This design was run with modified .lib files in place of the original ASAP7 PDK's. Gate delays, capacitances and power were changed (see the excerpt below), so these are not the results of the original ASAP7. The PDK's .lef, .gds and wire RC files are unchanged.

File: src/rtl/dmem_arb_pkg.sv
`default_nettype none
// ============================================================================
// Module  : dmem_arb_pkg
// Purpose : Shared types and constants for the data-memory arbiter.
//           arb_state_t  - transaction sequencer states
//           owner_t      - which requester owns the in-flight access
//           STALL_CNT_W  - width of the optional stall-cycle counter
// Revision: 1.0 - initial release
// ============================================================================
package dmem_arb_pkg;

    typedef enum logic [1:0] {
        IDLE  = 2'd0,
        ISSUE = 2'd1,
        WAIT  = 2'd2,
        RESP  = 2'd3
    } arb_state_t;

    typedef enum logic {
        OWN_CPU  = 1'b0,
        OWN_HOST = 1'b1
    } owner_t;

    localparam int STALL_CNT_W = 16;

endpackage : dmem_arb_pkg
`default_nettype wire

File: src/rtl/dmem_arb_starve_ctr.sv
`default_nettype none
// ============================================================================
// Module  : dmem_arb_starve_ctr
// Purpose : Saturating counter of consecutive arbitration rounds the host
//           has lost to the CPU.
// Ports   : clk    - clock, rising edge
//           rst    - asynchronous reset, active-low
//           inc    - host lost an arbitration round this cycle
//           clr    - host was granted this cycle
//           at_max - counter has reached MAX (host must win next round)
// Revision: 1.0 - initial release
// ============================================================================
module dmem_arb_starve_ctr #(
    parameter int MAX = 4
) (
    input  logic clk,
    input  logic rst,
    input  logic inc,
    input  logic clr,
    output logic at_max
);

    localparam int            c_CNT_W = $clog2(MAX + 1);
    localparam logic [c_CNT_W-1:0] c_MAX = c_CNT_W'(MAX);

    logic [c_CNT_W-1:0] r_cnt;

    assign at_max = (r_cnt == c_MAX);

    always_ff @(posedge clk or negedge rst) begin
        if (!rst) begin
            r_cnt <= '0;
        end else if (clr) begin
            r_cnt <= '0;
        end else if (inc && !at_max) begin
            r_cnt <= r_cnt + c_CNT_W'(1);
        end
    end

endmodule : dmem_arb_starve_ctr
`default_nettype wire

File: src/rtl/dmem_arbiter.sv
`default_nettype none
// ============================================================================
// Module  : dmem_arbiter
// Purpose : Shares a single-port data memory between the CPU load/store path
//           and a host loader/debug port. One transaction in flight at a
//           time (IDLE -> ISSUE -> WAIT -> RESP). CPU has priority; the host
//           is forced through after HOST_MAX_WAIT consecutive lost rounds.
// Ports   : clk, rst (async, active-low)
//           cpu_req/cpu_we/cpu_addr/cpu_wdata -> cpu_rdata, cpu_stall
//           host_req/host_we/host_addr/host_wdata -> host_gnt, host_rvalid,
//             host_rdata
//           mem_addr/mem_wdata/mem_read/mem_write <- mem_rdata
//           stall_cycles (only with DMEM_ARB_STALL_CNT_EN defined)
// Config  : DMEM_ARB_STALL_CNT_EN - adds a saturating 16-bit count of cycles
//           in which cpu_stall was high.
// Revision: 1.0 - initial release
// ============================================================================
module dmem_arbiter
    import dmem_arb_pkg::*;
#(
    parameter int ADDR_W        = 8,
    parameter int DATA_W        = 8,
    parameter int MEM_LAT       = 1,
    parameter int HOST_MAX_WAIT = 4
) (
    input  logic              clk,
    input  logic              rst,
    input  logic              cpu_req,
    input  logic              cpu_we,
    input  logic [ADDR_W-1:0] cpu_addr,
    input  logic [DATA_W-1:0] cpu_wdata,
    output logic [DATA_W-1:0] cpu_rdata,
    output logic              cpu_stall,
    input  logic              host_req,
    input  logic              host_we,
    input  logic [ADDR_W-1:0] host_addr,
    input  logic [DATA_W-1:0] host_wdata,
    output logic              host_gnt,
    output logic              host_rvalid,
    output logic [DATA_W-1:0] host_rdata,
    output logic [ADDR_W-1:0] mem_addr,
    output logic [DATA_W-1:0] mem_wdata,
    output logic              mem_read,
    output logic              mem_write,
    input  logic [DATA_W-1:0] mem_rdata
`ifdef DMEM_ARB_STALL_CNT_EN
    ,
    output logic [STALL_CNT_W-1:0] stall_cycles
`endif
);

    // Sized so MEM_LAT=1 still gets a 1-bit counter.
    localparam int                  c_WAIT_W    = $clog2(MEM_LAT + 1);
    localparam logic [c_WAIT_W-1:0] c_WAIT_LAST = c_WAIT_W'(MEM_LAT - 1);

    arb_state_t          r_state;
    arb_state_t          w_state_nxt;
    owner_t              r_owner;
    logic                r_we;
    logic [ADDR_W-1:0]   r_addr;
    logic [DATA_W-1:0]   r_wdata;
    logic [DATA_W-1:0]   r_rdata_q;
    logic [c_WAIT_W-1:0] r_wait_cnt;

    logic w_host_win;
    logic w_cpu_win;
    logic w_capture;
    logic w_starve_max;
    logic w_starve_inc;

    // ------------------------------------------------------------------
    // Next-state and arbitration
    // ------------------------------------------------------------------
    always_comb begin
        w_state_nxt = r_state;
        w_host_win  = 1'b0;
        w_cpu_win   = 1'b0;
        w_capture   = 1'b0;
        case (r_state)
            IDLE: begin
                if (host_req && (!cpu_req || w_starve_max)) begin
                    w_host_win  = 1'b1;
                    w_state_nxt = ISSUE;
                end else if (cpu_req) begin
                    w_cpu_win   = 1'b1;
                    w_state_nxt = ISSUE;
                end
            end
            ISSUE: w_state_nxt = WAIT;
            WAIT: begin
                if (r_wait_cnt == c_WAIT_LAST) begin
                    w_capture   = 1'b1;
                    w_state_nxt = RESP;
                end
            end
            RESP:    w_state_nxt = IDLE;
            default: w_state_nxt = IDLE;
        endcase
    end

    always_ff @(posedge clk or negedge rst) begin
        if (!rst) begin
            r_state <= IDLE;
        end else begin
            r_state <= w_state_nxt;
        end
    end

    // ------------------------------------------------------------------
    // Transaction latch, latency counter and read-data capture
    // ------------------------------------------------------------------
    always_ff @(posedge clk or negedge rst) begin
        if (!rst) begin
            r_owner    <= OWN_CPU;
            r_we       <= 1'b0;
            r_addr     <= '0;
            r_wdata    <= '0;
            r_rdata_q  <= '0;
            r_wait_cnt <= '0;
        end else begin
            if (w_host_win) begin
                r_owner <= OWN_HOST;
                r_we    <= host_we;
                r_addr  <= host_addr;
                r_wdata <= host_wdata;
            end else if (w_cpu_win) begin
                r_owner <= OWN_CPU;
                r_we    <= cpu_we;
                r_addr  <= cpu_addr;
                r_wdata <= cpu_wdata;
            end

            if (r_state == ISSUE) begin
                r_wait_cnt <= '0;
            end else if ((r_state == WAIT) && !w_capture) begin
                r_wait_cnt <= r_wait_cnt + c_WAIT_W'(1);
            end

            // Writes leave the previous read data untouched.
            if (w_capture && !r_we) begin
                r_rdata_q <= mem_rdata;
            end
        end
    end

    // ------------------------------------------------------------------
    // Starvation tracking: the host loses whenever the CPU wins while the
    // host is also requesting.
    // ------------------------------------------------------------------
    assign w_starve_inc = (r_state == IDLE) && host_req && cpu_req && !w_starve_max;

    dmem_arb_starve_ctr #(
        .MAX    (HOST_MAX_WAIT)
    ) u_starve_ctr (
        .clk    (clk),
        .rst    (rst),
        .inc    (w_starve_inc),
        .clr    (w_host_win),
        .at_max (w_starve_max)
    );

    // ------------------------------------------------------------------
    // Outputs
    // ------------------------------------------------------------------
    assign mem_addr    = r_addr;
    assign mem_wdata   = r_wdata;
    assign mem_read    = (r_state == ISSUE) && !r_we;
    assign mem_write   = (r_state == ISSUE) &&  r_we;
    assign host_gnt    = w_host_win;
    assign host_rvalid = (r_state == RESP) && (r_owner == OWN_HOST);
    assign host_rdata  = r_rdata_q;
    assign cpu_rdata   = r_rdata_q;
    assign cpu_stall   = cpu_req && !((r_state == RESP) && (r_owner == OWN_CPU));

`ifdef DMEM_ARB_STALL_CNT_EN
    logic [STALL_CNT_W-1:0] r_stall_cycles;

    always_ff @(posedge clk or negedge rst) begin
        if (!rst) begin
            r_stall_cycles <= '0;
        end else if (cpu_stall && (r_stall_cycles != '1)) begin
            r_stall_cycles <= r_stall_cycles + STALL_CNT_W'(1);
        end
    end

    assign stall_cycles = r_stall_cycles;
`endif

    // Host must hold its request until it is granted.
    a_host_req_held : assert property (
        @(posedge clk) disable iff (!rst)
        (host_req && !host_gnt) |=> host_req
    );

endmodule : dmem_arbiter
`default_nettype wire

File: config.mk
export PLATFORM = asap7
export DESIGN_NAME = dmem_arbiter
export DESIGN_NICKNAME = d
export VERILOG_FILES = /design/src/rtl/dmem_arb_pkg.sv /design/src/rtl/dmem_arb_starve_ctr.sv /design/src/rtl/dmem_arbiter.sv
export SDC_FILE = /design/constraint.sdc
export NUM_CORES = 1
export LEC_CHECK = 0
export BUFFER_PORTS_ARGS = -buffer_cell BUFx2_ASAP7_75t_R
export CAP_MARGIN = 5
export CORE_MARGIN = 1.5
export CORE_UTILIZATION = 49
export CORNER = WC
export DETAILED_ROUTE_END_ITERATION = 8
export GPL_TIMING_DRIVEN = 0
export PLACE_DENSITY = 0.77
export SETUP_SLACK_MARGIN = 10.0
export SLEW_MARGIN = 20
export SYNTH_ARGS = -nofsm -noshare
export SYNTH_HDL_FRONTEND = slang
export SYNTH_SLANG_ARGS = --single-unit
export WC_NLDM_LIB_FILES = /design/modified/asap7sc7p5t_AO_RVT_SS_nldm_211120.lib /design/modified/asap7sc7p5t_INVBUF_RVT_SS_nldm_220122.lib /design/modified/asap7sc7p5t_OA_RVT_SS_nldm_211120.lib /design/modified/asap7sc7p5t_SIMPLE_RVT_SS_nldm_211120.lib /design/modified/asap7sc7p5t_SEQ_RVT_SS_nldm_220123.lib
File: constraint.sdc
# times in ps, capacitances in fF
create_clock -name clk -period 525 [get_ports clk]
set_input_delay 52.5 -clock clk [delete_from_list [all_inputs] [get_ports clk]]
set_output_delay 52.5 -clock clk [all_outputs]
set_load 2 [all_outputs]
File: asap7_excerpts/config.mk
# Some lines of asap7/config.mk
# The design's config.mk overrides what is set with ?=.
export DONT_USE_CELLS          = *x1p*_ASAP7* *xp*_ASAP7*
export DONT_USE_CELLS          += SDF* ICG*
export IO_PLACER_H             ?= M4
export IO_PLACER_V             ?= M5
export PLACE_DENSITY ?= 0.60
export MIN_ROUTING_LAYER       ?= M2
export MIN_CLK_ROUTING_LAYER   ?= M4
export MAX_ROUTING_LAYER       ?= M7
File: asap7_excerpts/tech.lef
# Some lines of asap7/lef/asap7_tech_1x_201209.lef
LAYER M1
  TYPE ROUTING ;
  DIRECTION VERTICAL ;
  PITCH 0.036 ;
  WIDTH 0.018 ;
END M1
LAYER M2
  TYPE ROUTING ;
  DIRECTION HORIZONTAL ;
  WIDTH 0.018 ;
  PITCH 0.045 0.036 ;
END M2
LAYER M3
  TYPE ROUTING ;
  DIRECTION VERTICAL ;
  PITCH 0.036 ;
  WIDTH 0.018 ;
END M3
LAYER M4
  TYPE ROUTING ;
  DIRECTION HORIZONTAL ;
  PITCH 0.048 ;
  WIDTH 0.024 ;
END M4
LAYER M5
  TYPE ROUTING ;
  DIRECTION VERTICAL ;
  PITCH 0.048 ;
  WIDTH 0.024 ;
END M5
LAYER M6
  TYPE ROUTING ;
  DIRECTION HORIZONTAL ;
  PITCH 0.064 ;
  WIDTH 0.032 ;
END M6
LAYER M7
  TYPE ROUTING ;
  DIRECTION VERTICAL ;
  PITCH 0.064 ;
  WIDTH 0.032 ;
  TYPE ROUTING ;
  DIRECTION VERTICAL ;
END M7
# Some lines of asap7/lef/asap7sc7p5t_28_R_1x_220121a.lef
SITE asap7sc7p5t
  CLASS CORE ;
  SIZE 0.054 BY 0.270 ;
END asap7sc7p5t
File: asap7_excerpts/setRC.tcl
# Some lines of asap7/setRC.tcl
# kohm/um and fF/um, for estimates until the routed wires are extracted.
set_layer_rc -layer M2 -resistance 4.62311E-02 -capacitance 1.84542E-01
set_layer_rc -layer M3 -resistance 3.63251E-02 -capacitance 1.53955E-01
set_layer_rc -layer M4 -resistance 2.03083E-02 -capacitance 1.89434E-01
set_layer_rc -layer M5 -resistance 1.93005E-02 -capacitance 1.71593E-01
set_layer_rc -layer M6 -resistance 1.18619E-02 -capacitance 1.76146E-01
set_layer_rc -layer M7 -resistance 1.25311E-02 -capacitance 1.47030E-01
set_wire_rc -signal -resistance 3.23151E-02 -capacitance 1.73323E-01
set_wire_rc -clock -resistance 5.13971E-02 -capacitance 1.44549E-01
File: asap7_excerpts/modified/cells.lib
/* Modified .lib (not the original ASAP7 values) */
/* Excerpt of the modified library that the flow read. Cells: for some kinds of gate, the type with
   the most total area after synthesis. Some cells of the worst setup path after synthesis are
   included. Delay tables are given for some arcs of that path, cut to the rows and columns near its
   slews and loads. Of an arc's conditions, only those that set its delay on the path are kept.
   Further tables are examples, with their first few index points only. All files have the units and
   conditions of the first. Other cells, attributes and tables are omitted. */
/* /design/modified/asap7sc7p5t_AO_RVT_SS_nldm_211120.lib (modified) */
library (asap7sc7p5t_AO_RVT_SS_nldm_211120) {
  delay_model : table_lookup;
  capacitive_load_unit (1,ff);
  leakage_power_unit : "1pW";
  time_unit : "1ps";
  voltage_unit : "1V";
  nom_voltage : 0.63;
  lu_table_template (delay_template_7x7_x1) {
    variable_1 : input_net_transition;
    variable_2 : total_output_net_capacitance;
  }
  cell (AO21x1_ASAP7_75t_R) {
    area : 0.08748;
    leakage_power () {
      value : 813.741;
    }
    pin (Y) {
      direction : output;
      function : "(A1 * A2) + (B)";
      max_capacitance : 46.08;
      timing () {
        related_pin : "A2";
        timing_sense : positive_unate;
        timing_type : combinational;
        cell_rise (delay_template_7x7_x1) {
          index_1 ("10, 20, 40");
          index_2 ("0.72, 1.44");
          values ( \
            "41.2581, 49.5558", \
            "46.467, 54.7472", \
            "55.333, 63.6898" \
          );
        }
      }
    }
    pin (A1) {
      direction : input;
      capacitance : 0.514506;
    }
    pin (A2) {
      direction : input;
      capacitance : 0.528252;
    }
    pin (B) {
      direction : input;
      capacitance : 0.529141;
    }
  }
  cell (AO32x1_ASAP7_75t_R) {
    area : 0.11664;
    pin (Y) {
      direction : output;
      function : "(A1 * A2 * A3) + (B1 * B2)";
      max_capacitance : 46.08;
      timing () {
        related_pin : "A2";
        timing_sense : positive_unate;
        timing_type : combinational;
        when : "(A1 * A3 * B1 * !B2)";
        cell_rise (delay_template_7x7_x1) {
          index_1 ("10, 20, 40, 80");
          index_2 ("0.72, 1.44");
          values ( \
            "54.1072, 63.4963", \
            "58.1522, 67.5305", \
            "65.982, 75.3976", \
            "78.5999, 88.2062" \
          );
        }
      }
    }
    pin (A1) {
      direction : input;
      capacitance : 0.466978;
    }
    pin (A2) {
      direction : input;
      capacitance : 0.382854;
    }
    pin (A3) {
      direction : input;
      capacitance : 0.431154;
    }
    pin (B1) {
      direction : input;
      capacitance : 0.415392;
    }
    pin (B2) {
      direction : input;
      capacitance : 0.373094;
    }
  }
}
/* /design/modified/asap7sc7p5t_INVBUF_RVT_SS_nldm_220122.lib (modified) */
library (asap7sc7p5t_INVBUF_RVT_SS_nldm_211120) {
  lu_table_template (delay_template_7x7_x1) {
    variable_1 : input_net_transition;
    variable_2 : total_output_net_capacitance;
  }
  power_lut_template (power_template_7x7_x1) {
    variable_1 : input_transition_time;
    variable_2 : total_output_net_capacitance;
  }
  cell (BUFx2_ASAP7_75t_R) {
    area : 0.0729;
    pin (Y) {
      direction : output;
      function : "A";
      max_capacitance : 92.16;
      timing () {
        related_pin : "A";
        timing_sense : positive_unate;
        timing_type : combinational;
        cell_rise (delay_template_7x7_x1) {
          index_1 ("20, 40");
          index_2 ("1.44, 2.88, 5.76");
          values ( \
            "43.9486, 51.7005, 65.9147", \
            "53.9519, 61.734, 75.9614" \
          );
        }
      }
    }
    pin (A) {
      direction : input;
      capacitance : 0.400135;
    }
  }
  cell (BUFx6f_ASAP7_75t_R) {
    area : 0.1458;
    leakage_power () {
      value : 5997.17;
    }
    pin (Y) {
      direction : output;
      function : "A";
      max_capacitance : 184.32;
      internal_power () {
        related_pin : "A";
        rise_power (power_template_7x7_x1) {
          index_1 ("5, 10, 20");
          index_2 ("2.88, 5.76");
          values ( \
            "0.267517, 0.278902", \
            "0.264384, 0.275539", \
            "0.256719, 0.265953" \
          );
        }
      }
    }
    pin (A) {
      direction : input;
      capacitance : 0.8842;
    }
  }
  cell (INVx1_ASAP7_75t_R) {
    area : 0.04374;
    leakage_power () {
      value : 381.865;
    }
    pin (Y) {
      direction : output;
      function : "!A";
      max_capacitance : 46.08;
      timing () {
        related_pin : "A";
        timing_sense : negative_unate;
        timing_type : combinational;
        cell_rise (delay_template_7x7_x1) {
          index_1 ("5, 10, 20");
          index_2 ("0.72, 1.44");
          values ( \
            "11.3271, 16.6706", \
            "13.3443, 18.7246", \
            "17.3394, 22.8328" \
          );
        }
      }
    }
    pin (A) {
      direction : input;
      capacitance : 0.381986;
    }
  }
}
/* /design/modified/asap7sc7p5t_OA_RVT_SS_nldm_211120.lib (modified) */
library (asap7sc7p5t_OA_RVT_SS_nldm_211120) {
  lu_table_template (delay_template_7x7_x1) {
    variable_1 : input_net_transition;
    variable_2 : total_output_net_capacitance;
  }
  power_lut_template (power_template_7x7_x1) {
    variable_1 : input_transition_time;
    variable_2 : total_output_net_capacitance;
  }
  cell (OA211x2_ASAP7_75t_R) {
    area : 0.11664;
    leakage_power () {
      value : 1167.25;
    }
    pin (Y) {
      direction : output;
      function : "(A1 * B * C) + (A2 * B * C)";
      max_capacitance : 92.16;
      timing () {
        related_pin : "A1";
        timing_sense : positive_unate;
        timing_type : combinational;
        cell_rise (delay_template_7x7_x1) {
          index_1 ("5, 10, 20");
          index_2 ("1.44, 2.88, 5.76");
          values ( \
            "34.8072, 40.8097, 50.8575", \
            "36.0837, 42.0715, 52.1314", \
            "38.8081, 44.8134, 54.8557" \
          );
        }
      }
      internal_power () {
        related_pin : "C";
        when : "(!A1 * A2 * B)";
        rise_power (power_template_7x7_x1) {
          index_1 ("5, 10, 20");
          index_2 ("1.44, 2.88");
          values ( \
            "0.122573, 0.125786", \
            "0.121997, 0.125219", \
            "0.120982, 0.12446" \
          );
        }
      }
    }
    pin (A1) {
      direction : input;
      capacitance : 0.343914;
    }
    pin (A2) {
      direction : input;
      capacitance : 0.365866;
    }
    pin (B) {
      direction : input;
      capacitance : 0.277356;
    }
    pin (C) {
      direction : input;
      capacitance : 0.285119;
    }
  }
}
/* /design/modified/asap7sc7p5t_SIMPLE_RVT_SS_nldm_211120.lib (modified) */
library (asap7sc7p5t_SIMPLE_RVT_SS_nldm_211120) {
  lu_table_template (delay_template_7x7_x1) {
    variable_1 : input_net_transition;
    variable_2 : total_output_net_capacitance;
  }
  cell (AND2x2_ASAP7_75t_R) {
    area : 0.08748;
    pin (Y) {
      direction : output;
      function : "(A * B)";
      max_capacitance : 92.16;
      timing () {
        related_pin : "B";
        timing_sense : positive_unate;
        timing_type : combinational;
        cell_rise (delay_template_7x7_x1) {
          index_1 ("20, 40, 80");
          index_2 ("1.44, 2.88");
          values ( \
            "53.8943, 63.1874", \
            "64.2134, 73.4686", \
            "79.3245, 88.8529" \
          );
        }
      }
    }
    pin (A) {
      direction : input;
      capacitance : 0.375897;
    }
    pin (B) {
      direction : input;
      capacitance : 0.411926;
    }
  }
  cell (AND3x1_ASAP7_75t_R) {
    area : 0.08748;
    leakage_power () {
      value : 1311.79;
    }
    pin (Y) {
      direction : output;
      function : "(A * B * C)";
      max_capacitance : 46.08;
      timing () {
        related_pin : "A";
        timing_sense : positive_unate;
        timing_type : combinational;
        cell_rise (delay_template_7x7_x1) {
          index_1 ("40, 80");
          index_2 ("0.72, 1.44");
          values ( \
            "69.282, 78.8781", \
            "84.0567, 93.9154" \
          );
        }
      }
    }
    pin (A) {
      direction : input;
      capacitance : 0.460881;
    }
    pin (B) {
      direction : input;
      capacitance : 0.429352;
    }
    pin (C) {
      direction : input;
      capacitance : 0.428688;
    }
  }
  cell (NAND2x1_ASAP7_75t_R) {
    area : 0.08748;
    leakage_power () {
      value : 968.905;
    }
    pin (Y) {
      direction : output;
      function : "(!A) + (!B)";
      max_capacitance : 46.08;
      timing () {
        related_pin : "A";
        timing_sense : negative_unate;
        timing_type : combinational;
        cell_rise (delay_template_7x7_x1) {
          index_1 ("5, 10");
          index_2 ("0.72, 1.44");
          values ( \
            "14.7943, 19.4853", \
            "16.4193, 21.1507" \
          );
        }
      }
    }
    pin (A) {
      direction : input;
      capacitance : 0.712172;
    }
    pin (B) {
      direction : input;
      capacitance : 0.711822;
    }
  }
  cell (NOR2x1_ASAP7_75t_R) {
    area : 0.08748;
    leakage_power () {
      value : 892.67;
    }
    pin (Y) {
      direction : output;
      function : "(!A * !B)";
      max_capacitance : 46.08;
      timing () {
        related_pin : "A";
        timing_sense : negative_unate;
        timing_type : combinational;
        cell_rise (delay_template_7x7_x1) {
          index_1 ("5, 10, 20");
          index_2 ("0.72, 1.44, 2.88");
          values ( \
            "13.9447, 18.5948, 27.7935", \
            "15.5768, 20.2614, 29.4979", \
            "18.4022, 23.1218, 32.4145" \
          );
        }
      }
    }
    pin (A) {
      direction : input;
      capacitance : 0.930803;
    }
    pin (B) {
      direction : input;
      capacitance : 0.946097;
    }
  }
  cell (OR4x1_ASAP7_75t_R) {
    area : 0.10206;
    leakage_power () {
      value : 537.134;
    }
    pin (Y) {
      direction : output;
      function : "(A) + (B) + (C) + (D)";
      max_capacitance : 46.08;
      timing () {
        related_pin : "A";
        timing_sense : positive_unate;
        timing_type : combinational;
        cell_rise (delay_template_7x7_x1) {
          index_1 ("5, 10, 20");
          index_2 ("0.72, 1.44");
          values ( \
            "24.3598, 30.5263", \
            "26.7279, 32.8955", \
            "31.1958, 37.3763" \
          );
        }
      }
    }
    pin (A) {
      direction : input;
      capacitance : 0.382252;
    }
    pin (B) {
      direction : input;
      capacitance : 0.351817;
    }
    pin (C) {
      direction : input;
      capacitance : 0.349039;
    }
    pin (D) {
      direction : input;
      capacitance : 0.362213;
    }
  }
  cell (TIEHIx1_ASAP7_75t_R) {
    area : 0.04374;
    leakage_power () {
      value : 0.744823;
    }
    pin (H) {
      direction : output;
      function : "1";
    }
  }
  cell (XOR2x2_ASAP7_75t_R) {
    area : 0.16038;
    leakage_power () {
      value : 2336.99;
    }
    pin (Y) {
      direction : output;
      function : "(A * !B) + (!A * B)";
      max_capacitance : 92.16;
      timing () {
        related_pin : "A";
        timing_sense : positive_unate;
        timing_type : combinational;
        when : "!B";
        cell_rise (delay_template_7x7_x1) {
          index_1 ("5, 10, 20");
          index_2 ("1.44, 2.88");
          values ( \
            "38.8759, 46.0615", \
            "40.5901, 47.7604", \
            "43.5431, 50.7131" \
          );
        }
      }
    }
    pin (A) {
      direction : input;
      capacitance : 0.694749;
    }
    pin (B) {
      direction : input;
      capacitance : 0.738948;
    }
  }
}
/* /design/modified/asap7sc7p5t_SEQ_RVT_SS_nldm_220123.lib (modified) */
library (asap7sc7p5t_SEQ_RVT_SS_nldm_220123) {
  lu_table_template (delay_template_7x7) {
    variable_1 : input_net_transition;
    variable_2 : total_output_net_capacitance;
  }
  power_lut_template (passive_power_template_7x1) {
    variable_1 : input_transition_time;
  }
  cell (DFFASRHQNx1_ASAP7_75t_R) {
    area : 0.37908;
    leakage_power () {
      value : 3523.86;
    }
    pin (QN) {
      direction : output;
      function : "IQN";
      max_capacitance : 46.08;
      timing () {
        related_pin : "CLK";
        timing_sense : non_unate;
        timing_type : rising_edge;
        cell_rise (delay_template_7x7) {
          index_1 ("5, 10");
          index_2 ("1.44, 2.88, 5.76");
          values ( \
            "77.694, 90.2327, 110.985", \
            "79.4207, 91.9558, 112.708" \
          );
        }
      }
    }
    pin (CLK) {
      direction : input;
      capacitance : 0.390584;
      internal_power () {
        when : "(!D * !RESETN * !SETN * !QN)";
        rise_power (passive_power_template_7x1) {
          index_1 ("5, 10, 20");
          values ( \
            "0.144342, 0.143273, 0.14158" \
          );
        }
      }
    }
    pin (D) {
      direction : input;
      capacitance : 0.47503;
    }
    pin (RESETN) {
      direction : input;
      capacitance : 0.633622;
    }
    pin (SETN) {
      direction : input;
      capacitance : 0.923769;
    }
    ff (IQN,IQNN) {
      clear : "!SETN";
      clocked_on : "CLK";
      next_state : "!D";
      preset : "!RESETN";
    }
  }
}
The following results are with the modified .lib, not the original.
=== The excerpt's cells in the synthesized netlist ===
{| class="wikitable"
|+ Cells by type
! cell !! number !! total area (um^2)
|-
| DFFASRHQNx1 || 32 || 12.131
|-
| BUFx6f || 20 || 2.916
|-
| OA211x2 || 17 || 1.983
|-
| OR4x1 || 16 || 1.633
|-
| NAND2x1 || 17 || 1.487
|-
| INVx1 || 33 || 1.443
|-
| AO21x1 || 15 || 1.312
|-
| BUFx2 || 13 || 0.948
|-
| NOR2x1 || 9 || 0.787
|-
| AND3x1 || 6 || 0.525
|-
| AND2x2 || 3 || 0.262
|-
| XOR2x2 || 1 || 0.160
|-
| AO32x1 || 1 || 0.117
|-
| TIEHIx1 || 1 || 0.044
|-
| types not in the excerpt (12) || 33 || 3.339
|-
| all cells || 217 || 29.087
|}

=== Cell delays on the worst setup path before layout ===
Ideal clock, no wire load.

* Path type: register to register
* Clock arrival at the launching flip-flop: 0.0 ps

{| class="wikitable"
|+ Arc by arc
! cell !! pins !! edges !! input slew (ps) !! fanout !! load capacitance (fF) !! arc delay (ps)
|-
| DFFASRHQNx1 || CLK to QN || rise to rise || 0.0 || 8 || 3.84 || 95.4
|-
| AND3x1 || A to Y || rise to rise || 69.8 || 3 || 1.25 || 87.5
|-
| AND2x2 || B to Y || rise to rise || 47.3 || 2 || 0.96 || 63.8
|-
| AO21x1 || A2 to Y || rise to rise || 26.5 || 1 || 0.38 || 45.5
|-
| AO32x1 || A2 to Y || rise to rise || 21.4 || 1 || 0.40 || 54.5
|-
| BUFx2 || A to Y || rise to rise || 28.1 || 1 || 0.48 || 42.8
|}

* Arrival: 389.6 ps
* Data required time: 492.7 ps
* Path slack: 103.1 ps

The following results are with the modified .lib, not the original.
==> results.sh <==
export IMPL_yosysSeqAreaShare_pct=41.7
export IMPL_postRouteAntennaNets=0
export IMPL_syn_area_um2=29.1
export IMPL_report_final_hold_viol_count=0
export IMPL_die_h_um=10.7
export IMPL_p_leak_uw=0.375
export IMPL_core_area_um2=58.0
export IMPL_maxCapViolations=0
export IMPL_fin_tns_setup_ps=0
export IMPL_end_kind="output pin"
export IMPL_clock_sinks=32
export IMPL_grt_max_degree=33
export IMPL_hp_class="in2async"
export IMPL_crit_fanout=10
export IMPL_setup_viol=0
export IMPL_critPathSlowestCell="DFFASRHQNx1"
export IMPL_ios=83
export IMPL_final_nets=395
export IMPL_outcome="completed"
export IMPL_wl_per_cell_um=1.56
export IMPL_place_congestion=0.521
export IMPL_cts_root_buf="BUFx2"
export IMPL_clk_pin_slew_ps=58
export IMPL_grt_pass1_wl_um=976
export IMPL_via_per_inst=5.57
export IMPL_critical_path_required_ps=473
export IMPL_wl_um=631
export IMPL_grt_usage_pct=6.74
export IMPL_cts_made_buffers=5
export IMPL_fillCellCount=321
export IMPL_yosysTopAreaCell="DFFASRHQNx1"
export IMPL_timing_final_crit_share_pct=93.3
export IMPL_ys_ff_latch=32
export IMPL_port_buffers=81
export IMPL_tightest_slew_ps=190
export IMPL_dr_wl_m3_um=274
export IMPL_drc=0
export IMPL_synth_area_top_cells="DFFASRHQNx1, BUFx6f, OA211x2, OR4x1, NAND2x1"
export IMPL_vias=2256
export IMPL_clockBufferDepth=2
export IMPL_hpwlAfterDp_um=506
export IMPL_worst_path_buf_inv=3
export IMPL_drtIter0Drc=33
export IMPL_synthCells=217
export IMPL_fmax_mhz=2040
export IMPL_rows=28
export IMPL_p_per_area_nw_per_um2=7890
export IMPL_crit_type="reg2out"
export IMPL_drt_pass1_iter_count=2
export IMPL_synth_cell_types=26
export IMPL_critPathMaxStageDelay_ps=101
export IMPL_skew_ps=9.36
export IMPL_syn_area_per_cell_um2=0.134
export IMPL_drive_gt1_share_pct=52.4
export IMPL_gr_total_overflow=0
export IMPL_clock_latency_ps=107
export IMPL_synth_top_area_share_pct=41.7
export IMPL_final_min_clock_period_ps=490
export IMPL_crit_family="buffers and inverters"
export IMPL_dpl_cell_area_um2=38.0
export IMPL_cts_tree="done"
export IMPL_layout_area_overhead_vs_synth_pct=36.8
export IMPL_ir_drop_v=0.00170
export IMPL_cp_cell_sequence="INVx1, OA31x2, BUFx4f, NOR2x2, BUFx3"
export IMPL_wl_m2_um=241
export IMPL_die_w_um=10.7
export IMPL_crit_arrival_ps=437
export IMPL_n_antenna_cell=0
export IMPL_rsz0062_at_grt="no"
export IMPL_startpoint_type="flip-flop"
export IMPL_synth_warnings=1
export IMPL_grt_pass1_vias=2153
export IMPL_m4_length_um=76
export IMPL_die_area_um2=115
export IMPL_htree_levels=2
export IMPL_final_area_um2=39.8
export IMPL_initial_core_util_pct=50.2
export IMPL_report_final_slew_viol_count=0
export IMPL_maxSlewHeadroom_pct=40.7
==> synthesized netlist by cell type, drive strengths merged <==
| cell type | count |
|---|---|
| TIEHI | 1 |
| DFFASRHQN | 32 |
| INV | 33 |
| OR2 | 17 |
| AND2 | 4 |
| AO32 | 1 |
| AND4 | 1 |
| OR4 | 16 |
| OAI21 | 1 |
| OR3 | 2 |
| OA21 | 1 |
| AO221 | 1 |
| XOR2 | 1 |
| AO21 | 15 |
| NOR2 | 10 |
| BUF | 39 |
| NAND2 | 18 |
| AND3 | 6 |
| OA31 | 1 |
| OA211 | 17 |
==> layout by cell type, fill, tap and decap left out <==
master       count
BUFx2          106
INVx1           33
DFFASRHQNx1     32
TIEHIx1         32
BUFx6f          25
OR2x2           17
NAND2x1         17
OA211x2         17
OR4x1           16
AO21x1          15
NOR2x1           9
BUFx3            6
AND3x1           6
AND2x2           3
OR3x1            2
INVx2            1
OA31x2           1
BUFx4f           1
AND2x4           1
NAND2x2          1
NOR2x2           1
OA21x2           1
OAI21x1          1
AO221x1          1
AND4x1           1
XOR2x2           1
AO32x1           1
INVx3            1
==> worst register-to-register path, delay by kind of cell, from the launching register on <==
family / cells / stage delay [ps]
simple gates: 2 / 140
flops: 1 / 126
buf+inv: 2 / 115
compound gates: 2 / 60
==> path summary, 6_finish.rpt <==
kind / startpoint / end / slack, ps / cells after the start
max: u_starve_ctr.r_cnt[1] / host_gnt / 35 / 5
min: rst / cpu_rdata[5] / 15 / 2
max reg2reg: r_state[1] / mem_addr[1] / 57 / 6
min reg2reg: r_wait_cnt / r_wait_cnt / 83 / 1
max in group asynchronous: rst / u_starve_ctr.r_cnt[2] / 458 / 2
min in group clk: cpu_addr[6] / mem_addr[6] / 31 / 4
==> cell families after synthesis <==
group,count (synthesis),share of synthesized area (%)
AO/OA/AOI/OAI,37,13.7
XOR/XNOR,1,0.551
AND/OR/NAND/NOR,74,23.7
flip-flops,32,41.7
other,1,0.150
buffers and inverters,72,20.2
==> through the flow <==
step	power, uW	cells	setup slack [ps]	hold WS (ps)	util, %
6_report	314	405	35.3	15.4	68.7
5_1_grt	330	405	11.7	13.7	68.7
4_1_cts	313	400	11.8	15.0	67.4
3_5_place_dp	290	385	71.1	83.9	65.5
3_3_place_gp	288	385	72.7	85.1	65.5
2_1_floorplan	246	248	103	26.2	-
==> layer usage <==
layer | up-vias | track usage [%] | part of all wire (%)
M5 | 0 | 3.08 | 6.0
M1 | 909 | - | -
M2 | 1171 | 14.0 | 38
M4 | 32 | 3.55 | 12
M6 | 0 | 0 | 0
M7 | - | 0 | 0
M3 | 144 | 12.5 | 43
==> power breakdown <==
| part | internal [uW] | switching [uW] |
|---|---|---|
| registers | 64.9 | 18.1 |
| logic | 118 | 90.5 |
| clock network | 6.26 | 15.7 |
| total | 190 | 124 |
==> sequential cells by signal, indices dropped and copies added, names as in the netlist <==
name	count
mem_wdata	8
cpu_rdata	8
r_state	2
r_wait_cnt	1
u_starve_ctr.r_cnt	3
r_owner	1
mem_addr	8
r_we	1
==> repair_timing <==
item                                    in CTS  in global routing
pin swaps                                    0                  1
cloned                                       0                  0
hold buffers                                 9                  0
gates resized for setup                      2                  0
setup buffers                                0                  5
endpoints found under the hold margin       40                  0
endpoints found under the setup margin       1                  1
==> cell type report <==
cell class | count | area, um^2 | area share (%)
plain buffers | 38 | 4.33 | 10.9
clock buffers | 5 | 0.365 | 0.916
clock inverters | 2 | 0.117 | 0.293
inverters | 33 | 1.46 | 3.66
multi-input cells | 112 | 11.1 | 27.8
flip-flops and latches | 32 | 12.1 | 30.5
well taps | 56 | 1.63 | 4.10
tie cells | 32 | 1.40 | 3.52
repair buffers | 95 | 7.32 | 18.4
Power figures use the tool's default switching activity.
